### config.mk
export PLATFORM = ihp-sg13g2
export DESIGN_NAME = spi_master_arb
export DESIGN_NICKNAME = d
export VERILOG_FILES = /design/src/rtl/spi_pkg.sv /design/src/rtl/spi_rr_arb2.sv /design/src/rtl/spi_master_arb.sv
export SDC_FILE = /design/constraint.sdc
export NUM_CORES = 1
export LEC_CHECK = 0
export ABC_AREA = 1
export BUFFER_PORTS_ARGS = -buffer_cell sg13g2_buf_1
export CORE_MARGIN = 35
export CORE_UTILIZATION = 39
export CTS_CLUSTER_SIZE = 8
export DETAILED_ROUTE_END_ITERATION = 16
export PLACE_DENSITY = 0.69
export SYNTH_ARGS = -nofsm -noshare
export SYNTH_HDL_FRONTEND = slang
export SYNTH_SLANG_ARGS = --single-unit
### constraint.sdc
create_clock -name clk -period 1.11 [get_ports clk]
set_input_delay 0 -clock clk [delete_from_list [all_inputs] [get_ports clk]]
set_output_delay 0 -clock clk [all_outputs]
set_load 0.005 [all_outputs]
### src/rtl/spi_pkg.sv
// Shared definitions for the arbitrated SPI master: FSM encoding and default geometry.
package spi_pkg;

  typedef enum logic [2:0] {
    S_IDLE  = 3'd0,
    S_LEAD  = 3'd1,
    S_HIGH  = 3'd2,
    S_LOW   = 3'd3,
    S_TRAIL = 3'd4,
    S_DONE  = 3'd5
  } state_t;

  localparam int DEF_NBITS   = 8;
  localparam int DEF_CLK_DIV = 4;

endpackage

### src/rtl/spi_rr_arb2.sv
// Two-way round-robin arbiter; the last-owner pointer starts out favouring requester 0.
module spi_rr_arb2 (
  input  logic       clk,
  input  logic       rst,
  input  logic [1:0] req,
  input  logic       update,
  input  logic       owner,
  output logic [1:0] grant
);

  logic last;

  always_ff @(posedge clk or posedge rst) begin
    if (rst) begin
      last <= 1'b1;
    end else if (update) begin
      last <= owner;
    end
  end

  // A lone requester always wins; on a tie the one that did not go last wins.
  always_comb begin
    grant = 2'b00;
    case (req)
      2'b01:   grant = 2'b01;
      2'b10:   grant = 2'b10;
      2'b11:   grant = last ? 2'b01 : 2'b10;
      default: grant = 2'b00;
    endcase
  end

endmodule

### src/rtl/spi_master_arb.sv
// SPI master (mode 0, active-high CS) shared by two requesters through a round-robin arbiter.
module spi_master_arb
  import spi_pkg::*;
#(
  parameter int CLK_DIV = DEF_CLK_DIV,
  parameter int NBITS   = DEF_NBITS
) (
  input  logic             clk,
  input  logic             rst,
  input  logic [1:0]       req,
  input  logic [NBITS-1:0] tx_data0,
  input  logic [NBITS-1:0] tx_data1,
  output logic [1:0]       gnt,
  output logic [1:0]       done,
  output logic [NBITS-1:0] rx_data,
  output logic             busy,
  output logic             SLK,
  output logic             CS,
  output logic             MOSI,
  input  logic             MISO,
  output state_t           state
);

  localparam int CW = $clog2(CLK_DIV + 1);
  localparam int BW = $clog2(NBITS + 1);
  localparam logic [CW-1:0] CNT_LAST = CW'(CLK_DIV - 1);
  localparam logic [BW-1:0] BIT_LAST = BW'(NBITS);

  // Handshake: req is a level held until its gnt pulse; gnt means the word on
  // tx_dataN was taken, and the matching done pulse carries rx_data back.
  logic [CW-1:0]    cnt;
  logic [BW-1:0]    bit_cnt;
  logic [NBITS-1:0] shift;
  logic [NBITS-1:0] rx_shift;
  logic             owner;
  logic [1:0]       grant;
  logic [NBITS-1:0] tx_sel;
  logic [NBITS-1:0] shift_next;
  logic [NBITS-1:0] rx_next;

  spi_rr_arb2 u_arb (
    .clk    (clk),
    .rst    (rst),
    .req    (req),
    .update (state == S_DONE),
    .owner  (owner),
    .grant  (grant)
  );

  always_comb begin
    tx_sel     = grant[1] ? tx_data1 : tx_data0;
    shift_next = shift << 1;
    rx_next    = rx_shift << 1;
    rx_next[0] = MISO;
  end

  always_ff @(posedge clk or posedge rst) begin
    if (rst) begin
      state    <= S_IDLE;
      cnt      <= '0;
      bit_cnt  <= '0;
      shift    <= '0;
      rx_shift <= '0;
      owner    <= 1'b0;
      gnt      <= 2'b00;
      done     <= 2'b00;
      busy     <= 1'b0;
      rx_data  <= '0;
      SLK      <= 1'b0;
      CS       <= 1'b0;
      MOSI     <= 1'b0;
    end else begin
      gnt  <= 2'b00;
      done <= 2'b00;
      case (state)
        S_IDLE: begin
          if (|req) begin
            gnt     <= grant;
            owner   <= grant[1];
            shift   <= tx_sel;
            MOSI    <= tx_sel[NBITS-1];
            CS      <= 1'b1;
            busy    <= 1'b1;
            cnt     <= '0;
            bit_cnt <= '0;
            state   <= S_LEAD;
          end
        end
        S_LEAD: begin
          if (cnt == CNT_LAST) begin
            cnt   <= '0;
            SLK   <= 1'b1;
            state <= S_HIGH;
          end else begin
            cnt <= cnt + 1'b1;
          end
        end
        S_HIGH: begin
          // Leaving HIGH is the SLK falling edge: capture MISO, present the next bit.
          if (cnt == CNT_LAST) begin
            cnt      <= '0;
            SLK      <= 1'b0;
            rx_shift <= rx_next;
            shift    <= shift_next;
            MOSI     <= shift_next[NBITS-1];
            bit_cnt  <= bit_cnt + 1'b1;
            state    <= S_LOW;
          end else begin
            cnt <= cnt + 1'b1;
          end
        end
        S_LOW: begin
          if (cnt == CNT_LAST) begin
            cnt <= '0;
            if (bit_cnt == BIT_LAST) begin
              state <= S_TRAIL;
            end else begin
              SLK   <= 1'b1;
              state <= S_HIGH;
            end
          end else begin
            cnt <= cnt + 1'b1;
          end
        end
        S_TRAIL: begin
          if (cnt == CNT_LAST) begin
            cnt     <= '0;
            CS      <= 1'b0;
            MOSI    <= 1'b0;
            done    <= owner ? 2'b10 : 2'b01;
            rx_data <= rx_shift;
            state   <= S_DONE;
          end else begin
            cnt <= cnt + 1'b1;
          end
        end
        S_DONE: begin
          busy  <= 1'b0;
          state <= S_IDLE;
        end
        default: state <= S_IDLE;
      endcase
    end
  end

endmodule

---- Word-level counts from Yosys, hierarchy flattened ----
Cells that the tools add are included.
operators by class
  eq/ne operators ......................... 16
  muxes and demuxes ....................... 35
  add/subtract/negate cells ............... 2
  reduce and logical (&&, ||, !) cells .... 19
operators with widths
  kind                                                 count
  2-to-1 mux 3 bit                                     8
  one-hot mux 3 bit (5 select lines)                   1
  2-to-1 mux 7 bit                                     2
  one-hot mux 7 bit (2 select lines)                   1
  2-to-1 mux 2 bit                                     6
  != test 2 bit, second input constant                 6
  AND reduction 2 bit                                  5
  AND reduction 5 bit                                  2
  equality test 3 x 2 -> 1 bit, second input constant  3
  2-to-1 mux 4 bit                                     2
  2-to-1 mux 8 bit                                     1
  one-hot mux 4 bit (2 select lines)                   1
  nonzero test 2 bit                                   4
  2-to-1 mux 1 bit                                     7
  equality test 3 bit, second input constant           2
  one-hot mux 1 bit (3 select lines)                   2
  one-hot mux 2 bit (3 select lines)                   1
  one-hot mux 3 bit (2 select lines)                   1
  AND reduction 3 bit                                  2
  nonzero test 3 bit                                   2
  adder 4 x 1 -> 4 bit, second input constant          1
  equality test 2 bit, second input constant           2
  equality test 4 bit, second input constant           1
  one-hot mux 1 bit (2 select lines)                   2
  7 further kinds                                      7
storage, ports and cells
  bits of input ports ..................... 21
  output and inout port bits .............. 19
  flip-flop bits (word level) ............. 43
  logic and storage cells ................. 86

---- Longest topological paths before layout ----
Gate-level depths: netlist of the first run.
  depth after elaboration ................. 5
  depth in mapped cells ................... 9
  mapped depth without buffers ............ 9

---- Modules after synthesis ----
A second synthesis of the first run with hierarchy kept.
second synthesis, totals
  cell total of the unflattened synthesis .. 228
  area, all modules ....................... 3643.3 um^2
modules (own cells, without submodules)
  module          seq. area each (um^2)  times used  area each (um^2)  cells an instance
  spi_master_arb  2057.5                 1           3512.6            216
  spi_rr_arb2     49.0                   1           130.6             12

---- Worst setup path before layout of the first run ----
No wires, ideal clock.
  path type ............................... reg2reg
  from .................................... reg state[0]
  to ...................................... reg bit_cnt[1]
  setup slack ............................. 0.099 ns
  data required time ...................... 0.991 ns
  data arrival time ....................... 0.892 ns
  library setup time ...................... 0.119 ns
  buffers on the path ..................... 0
  clock period less this slack ............ 1.011 ns
  cell stages (with the launch flop) ...... 8
  path through ............................ dfrbpq_1 > nor2_2 > nand2_2 > nor2_2 > inv_4 > nand2_2 > inv_4 > a21o_1
between the ends
  word-level cells in the longest chain between the ends .. 3
  elaborated cells on any way between the ends .. 7
  those cells by class .................... eq/ne: 3; mux: 1; reduce/logical: 3
ends and longest elaborated chain
  what                                                               RTL line               source
  start, declared                                                    spi_master_arb.sv:21   output state_t state
  start signal, assigned                                             spi_master_arb.sv:59   state <= S_IDLE;
  start signal, assigned                                             spi_master_arb.sv:86   state <= S_LEAD;
  start signal, assigned                                             spi_master_arb.sv:93   state <= S_HIGH;
  equality test 3 x 2 -> 1 bit or logical NOT 3 bit (tied branches)  spi_master_arb.sv:75   case (state)
  != test 2 bit (no line) or nonzero test 2 bit (tied branches)      n/a
  AND reduction 3 bit (no line)                                      n/a
  end signal, assigned                                               spi_master_arb.sv:106  bit_cnt <= bit_cnt + 1'b1;
  end, declared                                                      spi_master_arb.sv:32   logic [BW-1:0] bit_cnt;
Parallel ways exist; a longest one is shown, timed or not.
A chain may end at the register's enable or synchronous reset.

---- Final worst setup path of the first run ----
  from .................................... reg state[0]
  to ...................................... reg MOSI
between the ends
  word-level cells in the longest chain between the ends .. 3
  elaborated cells on any way between the ends .. 9
  those cells by class .................... eq/ne: 5; mux: 1; reduce/logical: 3
ends and longest elaborated chain
  what                                                           RTL line               source
  equality test 3 x 2 -> 1 bit (tied with other cells)           spi_master_arb.sv:75
  != test 2 bit (no line) or nonzero test 3 bit (tied branches)  n/a
  AND reduction 4 bit (no line)                                  n/a
  end signal, assigned                                           spi_master_arb.sv:81   MOSI <= tx_sel[NBITS-1];
  end signal, assigned                                           spi_master_arb.sv:105  MOSI <= shift_next[NBITS-1];
  end, declared                                                  spi_master_arb.sv:19   output logic MOSI,
Parallel ways exist; a longest one is shown, timed or not.

==> results of run 1 <==
report_power, final:
part           switching [mW]  internal [mW]
logic                  0.0465         0.0424
registers             0.00343           2.04
clock network           0.344          0.311
total                   0.394           2.40
cells in the mapped netlist:
cell      instances
nor3_1            2
buf_1             1
a22oi_1           2
a21oi_1          22
inv_4             2
buf_2             3
nor2b_2           6
a21o_1            2
nand2_2           4
o21ai_1          15
and2_1            1
inv_1            29
nor2_2            4
nor2_1           32
nand2b_1          7
nand3b_1          6
nand3_1           7
dfrbpq_1         43
nand2_1          43
nor2b_1           2
mux2_1            1
final timing paths:
check | cells after the start | end | slack, ps
worst max register to register | 9 | MOSI | 100
max in group asynchronous | 4 | gnt[0] | 710
worst min-delay path | 3 | gnt[1] | 10
worst min register to register | 2 | cnt[2] | 270
worst max-delay path | 9 | MOSI | 100
min in group asynchronous | 2 | state[0] | 140
worst reg2reg max path, stage by stage (launching register included):
cell and delay [ps]:
dfrbpq_2 220, nor2_2 110, nand2_2 70, buf_1 110
nor2_1 140, inv_1 70, nand2_1 60, nor2_1 40
nand2_1 30, nand2_1 40
timing repair:
item | in CTS | in global routing
hold buffers | 3 | 0
pin swaps | 1 | 1
setup buffers | 2 | 3
hold endpoints to repair | 3 | 0
gates resized for setup | 0 | 6
endpoints found under the setup margin | 1 | 25
sequential cells by signal, indices dropped and copies added (netlist names):
signal and count:
u_arb.last 1, owner 1, rx_data 8, CS 1, cnt 3, state 3, busy 1, bit_cnt 4
MOSI 1, done 2, SLK 1, shift 7, rx_shift 8, gnt 2
per-stage QoR:
stage                     power, mW  setup slack (ps)  hold WS (ps)  util (%)  cell area, sq um
after floorplan               2.114             98.70         99.39         -              3678
after CTS                     2.810             49.65         1.092     49.61              4364
after global placement        2.151             76.45         165.2     46.91              4126
final                         2.792             99.10         10.84     50.04              4402
after global routing          2.881             14.15         12.49     50.04              4402
after detailed placement      2.153             24.11         170.0     46.91              4126
layer usage:
layer	vias up	GRT usage, %
Metal5	-	0
Metal4	0	0
Metal3	10	5.467
Metal2	686	9.010
Metal1	938	-
cell families after synthesis:
| family | share of synthesized area [%] |
|---|---|
| AOI/OAI and AO/OA | 10.41 |
| buffers and inverters | 5.822 |
| DFF | 57.28 |
| muxes | 0.4934 |
| and+or+nand+nor | 26.00 |
cell type report:
cell class,instances,area (sq um)
repair buffers,70,595.1
clock inverters,5,27.22
clock buffers,9,130.6
multi-input cells,156,1361
inverters,31,179.6
flip-flops and latches,43,2108
fillers,544,4394
==> metrics.md, run 1 <==
| Metric | Value |
|---|---|
| Status | `completed` |
| Most common cell after layout, fill and taps aside | `buf_1` |
| Min-Delay Startpoint | `req[1]` |
| Avg Cell Area, Syn | `15.72 sq um` |
| Area delta synth->final | `19.68%` |
| Die area | `27930 sq um` |
| Fmax | `989.2 MHz` |
| Final Net Count | `332` |
| Pre-antenna DRT Iters | `4` |
| Tcrit/Tclk final | `91.07%` |
| Most frequent cells in the layout | `59 x buf_1, 42 x dfrbpq_1, 42 x nand2_1` |
| Worst path cell trace | `nor2_2 > nand2_2 > buf_1 > nor2_1 > inv_1 > nand2_1 > nor2_1 > nand2_1 > nand2_1` |
| PD cells | `634.2 nW/um^2` |
| Tapcell Cnt | `0` |
| Startpoint types | `register` |
| Fin. Hold Viols | `0` |
| Proportion of layout cells with a drive suffix above 1 | `11.15%` |
| Bufs and invs on worst path | `2` |
| Leakage | `290.6 nW` |
| Syn Inst Count | `234` |
| CP max-delay cell | `dfrbpq_2` |
| Max-fanout violation count | `0` |
| Post-synth top area cell | `dfrbpq_1` |
| Cell mode on critical path | `nand2_1` |
| Top Metal Used | `Metal4` |
| Crit path launch | `state[0]` |
| Worst Hold Class | `in -> reg` |
| Placed cell count | `292` |
| Endpoints failing setup | `0` |
| Remaining Overflow, GRT | `0` |
| Die W | `167.1 um` |
| Maximum vdd ir drop | `6.319 mV` |
| Row Count | `24` |
| Syn nets | `255` |
| RSZ-0062 raised after global routing | `false` |
| Cell variety after synth | `21` |
| Dpl hpwl | `5543 um` |
| Metal2 Wirelength | `3954 um` |
| Vias per cell | `5.204` |
| Metal3 WL post-DR | `2872 um` |
| WP data arrival | `1130 ps` |
| I/O Buffers | `39` |
| Total number of vias | `1634` |
| Area share of the largest cell type after synthesis | `57.28%` |
| GR Util All Layers | `3.531%` |
| CP peak stage delay | `220 ps` |
| Final RePlAce weighted congestion | `0.4958` |
| Yosys warns | `1` |
| Final ANT Viol Nets | `0` |
| N_diodes | `0` |
| Yosys reg bits | `43` |
| Slew @ Worst Pin | `236.5 ps` |
| Initial antenna violation count | `0` |
| CTS tree | `built` |
| Clk root buf | `buf_4` |
| # IOs | `40` |
| Max cap viols | `0` |
| Top post-synthesis cells by area | `dfrbpq_1 57%, nand2_1 8.5%, nor2_1 6.3%` |
| TNS Setup | `0 ps` |
| Core ar. | `8796 sq um` |
| Clock Tree Buf Depth | `2` |
| Starting Density | `41.81%` |
| Iter 0 DRT Violations | `75` |
| Die Span Y | `167.1 um` |
| Length of routed Metal4 wiring | `62 um` |
| Clock insertion delay at the later pin of the skew report | `230 ps` |
| Largest fanout on the critical path | `6` |
| Vias in the first global route | `1722` |
| Fin cells | `314` |
| Synthesized cell area | `3678 sq um` |
| Slew Viols, Final | `0` |
| Critical setup path kind | `reg -> reg` |
| RR Startpoint | `state[0]` |
| Critical Path End Type | `register` |
| Clock transition at path regs | `50 ps` |
| Htree depth | `3` |
| CP Data Required Time | `1230 ps` |
| Clock skew | `7.586 ps` |
| Worst rel slew slack | `90.57%` |
| Period minus WS final | `1011 ps` |
| Sequential share of the synthesized area | `57.28%` |
| Crit path max-delay family | `simple AND/OR/NAND/NOR gates` |
| Residual DRC | `0` |
| Post-Route WL | `6889 um` |
| CTS Sinks | `43` |
| First-pass GRT wire length | `10660 um` |
| Largest net degree at the start of global routing | `9` |
| CTS Buf Count | `9` |
| Wire length per cell | `21.94 um` |
Note: power is estimated with default switching activity, not from simulation.
==> run 2: changes to the inputs <==
SYNTH_HIERARCHICAL = 1   (was not set)
TNS_END_PERCENT = 5   (was not set)
==> metrics.md, run 2 <==
| Metric | Value |
|---|---|
| Critical setup path kind | `reg -> reg` |
| # IOs | `40 (unchanged)` |
| CTS tree | `built` |
| FF-to-FF path depth | `7 (-2)` |
| Top FF cell, synth | `dfrbpq_1` |
| Cell area after layout | `4286 sq um (-2.6%)` |
| Endpoints failing setup | `0 (unchanged)` |
| RSZ-0062 raised after global routing | `false` |
| Worst Hold Class | `in -> reg` |
| Max-fanout violation count | `0 (unchanged)` |
| CTS Buf Count | `9 (unchanged)` |
| Die area | `27770 sq um (-0.54%)` |
| CP peak stage delay | `230 ps (about the same)` |
| Worst r2r dst | `cnt[0]` |
| Area delta synth->final | `17.63%` |
| Remaining Overflow, GRT | `0 (unchanged)` |
| Wire length per cell | `22.36 um (+1.9%)` |
| Initial antenna violation count | `0 (unchanged)` |
| Final RePlAce weighted congestion | `0.4952 (-0.12%)` |
| Post-Route WL | `6819 um (-1.0%)` |
| Min-Delay Startpoint | `tx_data1[0]` |
| Critical Path End Type | `register` |
| Comb pwr share | `20.0% (+17 points)` |
| Worst slack at placement | `60.58 ps (+36.48 ps)` |
| Final ANT Viol Nets | `0 (unchanged)` |
| Syn Inst Count | `228 (-2.6%)` |
| RR Startpoint | `state[0]` |
| Clock Tree Buf Depth | `2 (unchanged)` |
| I/O Buffers | `39 (unchanged)` |
| CP Data Required Time | `1200 ps (-30 ps)` |
| Length of routed Metal4 wiring | `122 um (+97%)` |
| Final Net Count | `323 (-2.7%)` |
| Die Span Y | `166.7 um (-0.27%)` |
| Most frequent cells in the layout | `62 x buf_1, 42 x dfrbpq_1, 41 x nand2_1` |
| Yosys warns | `4 (+3)` |
| Largest fanout on the critical path | `5 (-1)` |
| Fin util | `48.96% (-1.1 points)` |
| Bufs and invs on worst path | `1 (-1)` |
| Worst path cell trace | `nor2_2 > nand2_1 > buf_1 > nor2b_1 > nor2_1 > nand3_1 > o21ai_1` |
| Max cap viols | `0 (unchanged)` |
| TNS Setup | `0 ps (unchanged)` |
| Vias per cell | `5.364 (+3.1%)` |
| Leakage | `296.1 nW (+1.9%)` |
| Top post-synthesis cells by area | `dfrbpq_1 58%, nand2_1 8.2%, a21oi_1 6.2%` |
| Iter 0 DRT Violations | `74 (-1.3%)` |
| NetSw | `0.9411 mW (+140%)` |
| Setup WS post-layout | `105.5 ps (+6.440 ps)` |
| Fmax | `995.6 MHz (+0.64%)` |
| Hold Path End | `shift[0]` |
| Htree depth | `3 (unchanged)` |
| Core ar. | `8753 sq um (-0.49%)` |
| Syn nets | `249 (-2.4%)` |
| Pre-antenna DRT Iters | `4 (unchanged)` |
| GR Util All Layers | `3.343% (-0.19 points)` |
| Clock skew | `5.523 ps (-2.063 ps)` |
| CTS Sinks | `43 (unchanged)` |
| Clock insertion delay at the later pin of the skew report | `230 ps (about the same)` |
| Clock transition at path regs | `40 ps (about the same)` |
| Largest regs | `rx_data (8), rx_shift (8), shift (7)` |
| Yosys reg bits | `43 (unchanged)` |
| Total number of vias | `1636 (+0.12%)` |
| P_int | `3.238 mW (+35%)` |
| Period minus WS final | `1004 ps (-6.440 ps)` |
| WHS | `7.026 ps (-3.813 ps)` |
| PD cells | `975.3 nW/um^2 (+54%)` |
| Slew Viols, Final | `0 (unchanged)` |
| Cell variety after synth | `23 (+9.5%)` |
| Avg Cell Area, Syn | `15.98 sq um (+1.7%)` |
| Slew @ Worst Pin | `251.3 ps (+14.80 ps)` |
| N_diodes | `0 (unchanged)` |
| Clk network pwr share | `15.5% (-8.0 points)` |
| Crit path max-delay family | `simple AND/OR/NAND/NOR gates` |
| Startpoint types | `register` |
| Layout fillers | `527 (-3.1%)` |
| Top-count cell post-synth | `dfrbpq_1` |
| Sequential share of the synthesized area | `57.82% (+0.54 points)` |
| CP max-delay cell | `dfrbpq_1` |
| Dpl hpwl | `5613 um (+1.3%)` |
| Synthesized cell area | `3643 sq um (-0.94%)` |
| Clk root buf | `buf_4` |
| Die W | `166.7 um (-0.27%)` |
| Sequential Power Share | `64.6% (-8.7 points)` |
| Most common cell after layout, fill and taps aside | `buf_1` |
| Worst rel slew slack | `89.98% (-0.59 points)` |
| WP data arrival | `1090 ps (-40 ps)` |
| Hold path depth | `3 (unchanged)` |
| Metal2 Wirelength | `3752 um (-5.1%)` |
| Starting Density | `41.63% (-0.19 points)` |
| Ranking of synthesized cells by instance count | `43 x dfrbpq_1, 41 x nand2_1, 29 x inv_1` |
| Switching Share | `22.52% (+8.4 points)` |
| Largest net degree at the start of global routing | `9 (unchanged)` |
| Post-synth top area cell | `dfrbpq_1` |
| Fin. Hold Viols | `0 (unchanged)` |
| Tapcell Cnt | `0 (unchanged)` |
| Tcrit/Tclk final | `90.49% (-0.58 points)` |
| Row Count | `24 (unchanged)` |
| Proportion of layout cells with a drive suffix above 1 | `8.197% (-2.9 points)` |
| First-pass GRT wire length | `10480 um (-1.7%)` |
| Flop2flop setup slack | `110 ps (about the same)` |
| Residual DRC | `0 (unchanged)` |
| Placed inst area | `4052 sq um (-1.8%)` |
| Maximum vdd ir drop | `6.168 mV (-2.4%)` |
| Metal3 WL post-DR | `2944 um (+2.5%)` |
| Status | `completed` |
| Vias in the first global route | `1673 (-2.8%)` |
| Area share of the largest cell type after synthesis | `57.82% (+0.54 points)` |
[run 2: cell count changes in the layout (fill, tap and decap cells not counted), moves of 2 or more]
| cell | delta |
|---|---|
| a21oi_1 | +3 |
| buf_1 | +3 |
| buf_4 | -2 |
| inv_2 | +3 |
| mux2_1 | +4 |
| nand2_2 | -4 |
| nand2b_1 | -5 |
| nand3_1 | +4 |
| nand3b_1 | -5 |
| nor2_1 | -6 |
| nor2b_1 | +4 |
| nor2b_2 | -6 |
| o21ai_1 | +3 |
[run 2: tightest hold or removal path, cell delays in order]
cell and delay, ps:
buf_1 50, a21oi_1 90, o21ai_1 60
[run 2: cells by family (layout without fill, tap and decap cells)]
family / count (synthesis) / count (layout) / share of synthesized area [%]
AOI/OAI and AO/OA: 47 / 47 / 12.10
and+or+nand+nor: 93 / 93 / 20.17
muxes: 5 / 5 / 2.490
xor gates and xnor gates: 1 / 1 / 0.3984
buffers and inverters: 39 / 116 / 7.022
DFF: 43 / 43 / 57.82
[run 2: cell type report]
class	count	area, sq um	share of cell area [%]
flip-flops and latches	43	2108	49.20
multi-input cells	146	1281	29.89
repair buffers	69	547.9	12.79
inverters	33	190.5	4.445
clock buffers	9	130.6	3.048
clock inverters	5	27.22	0.6351
[run 2: what timing repair did]
item / 4_1_cts / 5_1_grt
setup buffers: 0 / 5
hold buffers: 2 / 0
hold endpoints to repair: 2 / 0
endpoints found under the setup margin: 0 / 16
gates resized for setup: 0 / 2
[run 2: power groups by stage]
stage	Combinational, mW	Sequential [mW]	Clock (mW)
after global placement	0.806	2.72	0
after CTS	0.834	2.70	0.671
after floorplan	0.582	2.71	0
after detailed placement	0.822	2.73	0
after global routing	0.955	2.72	0.734
final	0.834	2.70	0.647
[run 2: through the flow]
stage                     instances  power, mW
after global placement          284      3.528
after global routing            305      4.409
final                           305      4.180
after floorplan                 228      3.293
after detailed placement        284      3.555
after CTS                       300      4.207
[run 2: layer usage]
metal	up-vias	global-route usage (%)	part of all wire, %
Metal1	915	-	-
Metal2	695	8.448	55
Metal3	26	5.260	43
Metal4	0	0	1.8
Metal5	-	0	0
[run 2: how the worst max path moves through the flow]
| stage | depth (start not counted) | start | to |
|---|---|---|---|
| 4_1_cts | 8 | state[2] | shift[1] |
| 2_1_floorplan | 8 | state[0] | bit_cnt[3] |
| 5_1_grt | 6 | state[0] | rx_data[3] |
| 3_5_place_dp | 8 | state[2] | shift[1] |
| 6_report | 7 | state[0] | cnt[0] |
| 3_3_place_gp | 6 | state[2] | rx_shift[0] |
==> run 3: changes to the inputs <==
clock period = 1.3 ns   (was 1.11 ns; I/O delays follow)
==> metrics.md, run 3 (same netlist as run 2, synthesis figures left out) <==
| Metric | Value |
|---|---|
| Status | `completed` |
| P_int | `2.727 mW (-16%)` |
| Sequential Power Share | `65.8% (+1.2 points)` |
| Final Net Count | `314 (-2.8%)` |
| Switching Share | `22.59% (+0.076 points)` |
| FF-to-FF path depth | `7 (unchanged)` |
| Final RePlAce weighted congestion | `0.4958 (+0.12%)` |
| Flop2flop setup slack | `160 ps (+50 ps)` |
| Area delta synth->final | `15.79%` |
| Max-fanout violation count | `0 (unchanged)` |
| Initial antenna violation count | `0 (unchanged)` |
| Pre-antenna DRT Iters | `4 (unchanged)` |
| Worst rel slew slack | `87.56% (-2.4 points)` |
| Startpoint types | `register` |
| Post-Route WL | `6743 um (-1.1%)` |
| I/O Buffers | `39 (unchanged)` |
| Slew Viols, Final | `0 (unchanged)` |
| TNS Setup | `0 ps (unchanged)` |
| Largest fanout on the critical path | `8 (+3)` |
| Most common cell after layout, fill and taps aside | `buf_1` |
| Most frequent cells in the layout | `54 x buf_1, 43 x dfrbpq_1, 41 x nand2_1` |
| Wire length per cell | `22.78 um (+1.9%)` |
| Final ANT Viol Nets | `0 (unchanged)` |
| Die Span Y | `166.7 um (unchanged)` |
| Leakage | `302.2 nW (+2.0%)` |
| Worst r2r dst | `rx_data[1]` |
| Clk network pwr share | `15.7% (+0.2 points)` |
| Critical Path End Type | `register` |
| CTS tree | `built` |
| Vias in the first global route | `1626 (-2.8%)` |
| RSZ-0062 raised after global routing | `false` |
| Vias per cell | `5.392 (+0.52%)` |
| Tapcell Cnt | `0 (unchanged)` |
| Clock skew | `5.757 ps (+0.2340 ps)` |
| Clk root buf | `buf_4` |
| Dpl hpwl | `5484 um (-2.3%)` |
| Critical setup path kind | `reg -> reg` |
| Htree depth | `3 (unchanged)` |
| WP data arrival | `1240 ps (+150 ps)` |
| Fmax | `877.0 MHz (-12%)` |
| Maximum vdd ir drop | `5.328 mV (-14%)` |
| CTS Sinks | `43 (unchanged)` |
| Placed inst area | `4012 sq um (-0.99%)` |
| Iter 0 DRT Violations | `38 (-49%)` |
| Hold path depth | `3 (unchanged)` |
| Clock insertion delay at the later pin of the skew report | `230 ps (about the same)` |
| Fin. Hold Viols | `0 (unchanged)` |
| Max cap viols | `0 (unchanged)` |
| N_diodes | `0 (unchanged)` |
| Fin cells | `296 (-3.0%)` |
| Tcrit/Tclk final | `87.71% (-2.8 points)` |
| Proportion of layout cells with a drive suffix above 1 | `7.432% (-0.76 points)` |
| Min-Delay Startpoint | `req[1]` |
| Clock Tree Buf Depth | `2 (unchanged)` |
| Clock transition at path regs | `50 ps (about the same)` |
| Die area | `27770 sq um (unchanged)` |
| Worst Hold Class | `in -> reg` |
| NetSw | `0.7959 mW (-15%)` |
| Die W | `166.7 um (unchanged)` |
| CP Data Required Time | `1400 ps (+200 ps)` |
| Largest net degree at the start of global routing | `9 (unchanged)` |
| Remaining Overflow, GRT | `0 (unchanged)` |
| Slew @ Worst Pin | `312.0 ps (+60.72 ps)` |
| Period minus WS final | `1140 ps (+135.8 ps)` |
| Placed cell count | `279 (-1.8%)` |
| GR Util All Layers | `3.343% (unchanged)` |
| # IOs | `40 (unchanged)` |
| RR Startpoint | `state[0]` |
| Largest regs | `rx_data (8), rx_shift (8), shift (7)` |
| CTS Buf Count | `9 (unchanged)` |
| Residual DRC | `0 (unchanged)` |
| Post-CTS sizing | `0 (unchanged)` |
| First-pass GRT wire length | `10350 um (-1.2%)` |
| Total number of vias | `1596 (-2.4%)` |
| Hold Path End | `gnt[0]` |
| Row Count | `24 (unchanged)` |
| Comb pwr share | `18.4% (-1.6 points)` |
| Fin util | `48.20% (-0.77 points)` |
| Cell area after layout | `4218 sq um (-1.6%)` |
| Endpoints failing setup | `0 (unchanged)` |
| Core ar. | `8753 sq um (unchanged)` |
| PD cells | `835.2 nW/um^2 (-14%)` |
| WHS | `7.629 ps (+0.6035 ps)` |
| Starting Density | `41.63% (unchanged)` |
[run 3: cell types whose count changed in the layout (fill, tap and decap cells not counted), sizes merged]
| cell | delta |
|---|---|
| buf | -10 |
| dlygate4sd3 | +1 |
[run 3: worst max-delay path, stage by stage, from the launching register on]
cell and delay, ps:
dfrbpq_1 240, nor2_2 110, nand2_1 150, nor2_2 140, buf_2 170, buf_8 100
nor2_1 30, a21oi_1 70
[run 3: worst max-delay path by stage]
| stage | start | end | slack [ps] | cells past startpoint |
|---|---|---|---|---|
| 2_1_floorplan | state[0] | bit_cnt[3] | 310 | 8 |
| 3_3_place_gp | state[0] | rx_data[0] | 210 | 7 |
| 3_5_place_dp | state[1] | rx_data[0] | 180 | 7 |
| 4_1_cts | state[0] | rx_data[1] | 150 | 7 |
| 5_1_grt | state[0] | rx_data[1] | 70 | 7 |
| 6_report | state[0] | rx_data[1] | 160 | 7 |
[run 3: what timing repair did]
| item | 4_1_cts | 5_1_grt |
|---|---|---|
| endpoints found under the hold margin | 3 | 0 |
| setup buffers | 0 | 0 |
| hold buffers | 3 | 0 |
[run 3: routing by layer]
layer,up-vias,routed length [um],track usage [%]
Metal3,22,2937,5.223
Metal2,681,3707,8.495
Metal4,2,92,0
Metal1,891,-,-
Metal5,-,6,0
[run 3: cell type report]
| cell class | instances | area, sq um |
|---|---|---|
| fillers | 514 | 4534 |
| flip-flops and latches | 43 | 2107 |
| clock buffers | 9 | 130.6 |
| inverters | 33 | 190.5 |
| multi-input cells | 146 | 1281 |
| repair buffers | 60 | 482.6 |
| clock inverters | 5 | 27.22 |
[run 3: power groups by stage]
stage          registers [mW]  clock network, mW  logic, mW
2_1_floorplan            2.32                  0      0.497
3_3_place_gp             2.34                  0      0.638
3_5_place_dp             2.35                  0      0.647
4_1_cts                  2.32              0.568      0.656
5_1_grt                  2.34              0.614      0.743
6_report                 2.32              0.554      0.649
[run 3: metrics by stage]
| stage | power, mW | worst slack [ps] |
|---|---|---|
| 2_1_floorplan | 2.812 | 313.7 |
| 3_3_place_gp | 2.975 | 212.4 |
| 3_5_place_dp | 2.993 | 183.6 |
| 6_report | 3.523 | 159.7 |
| 5_1_grt | 3.700 | 70.99 |
| 4_1_cts | 3.548 | 148.4 |
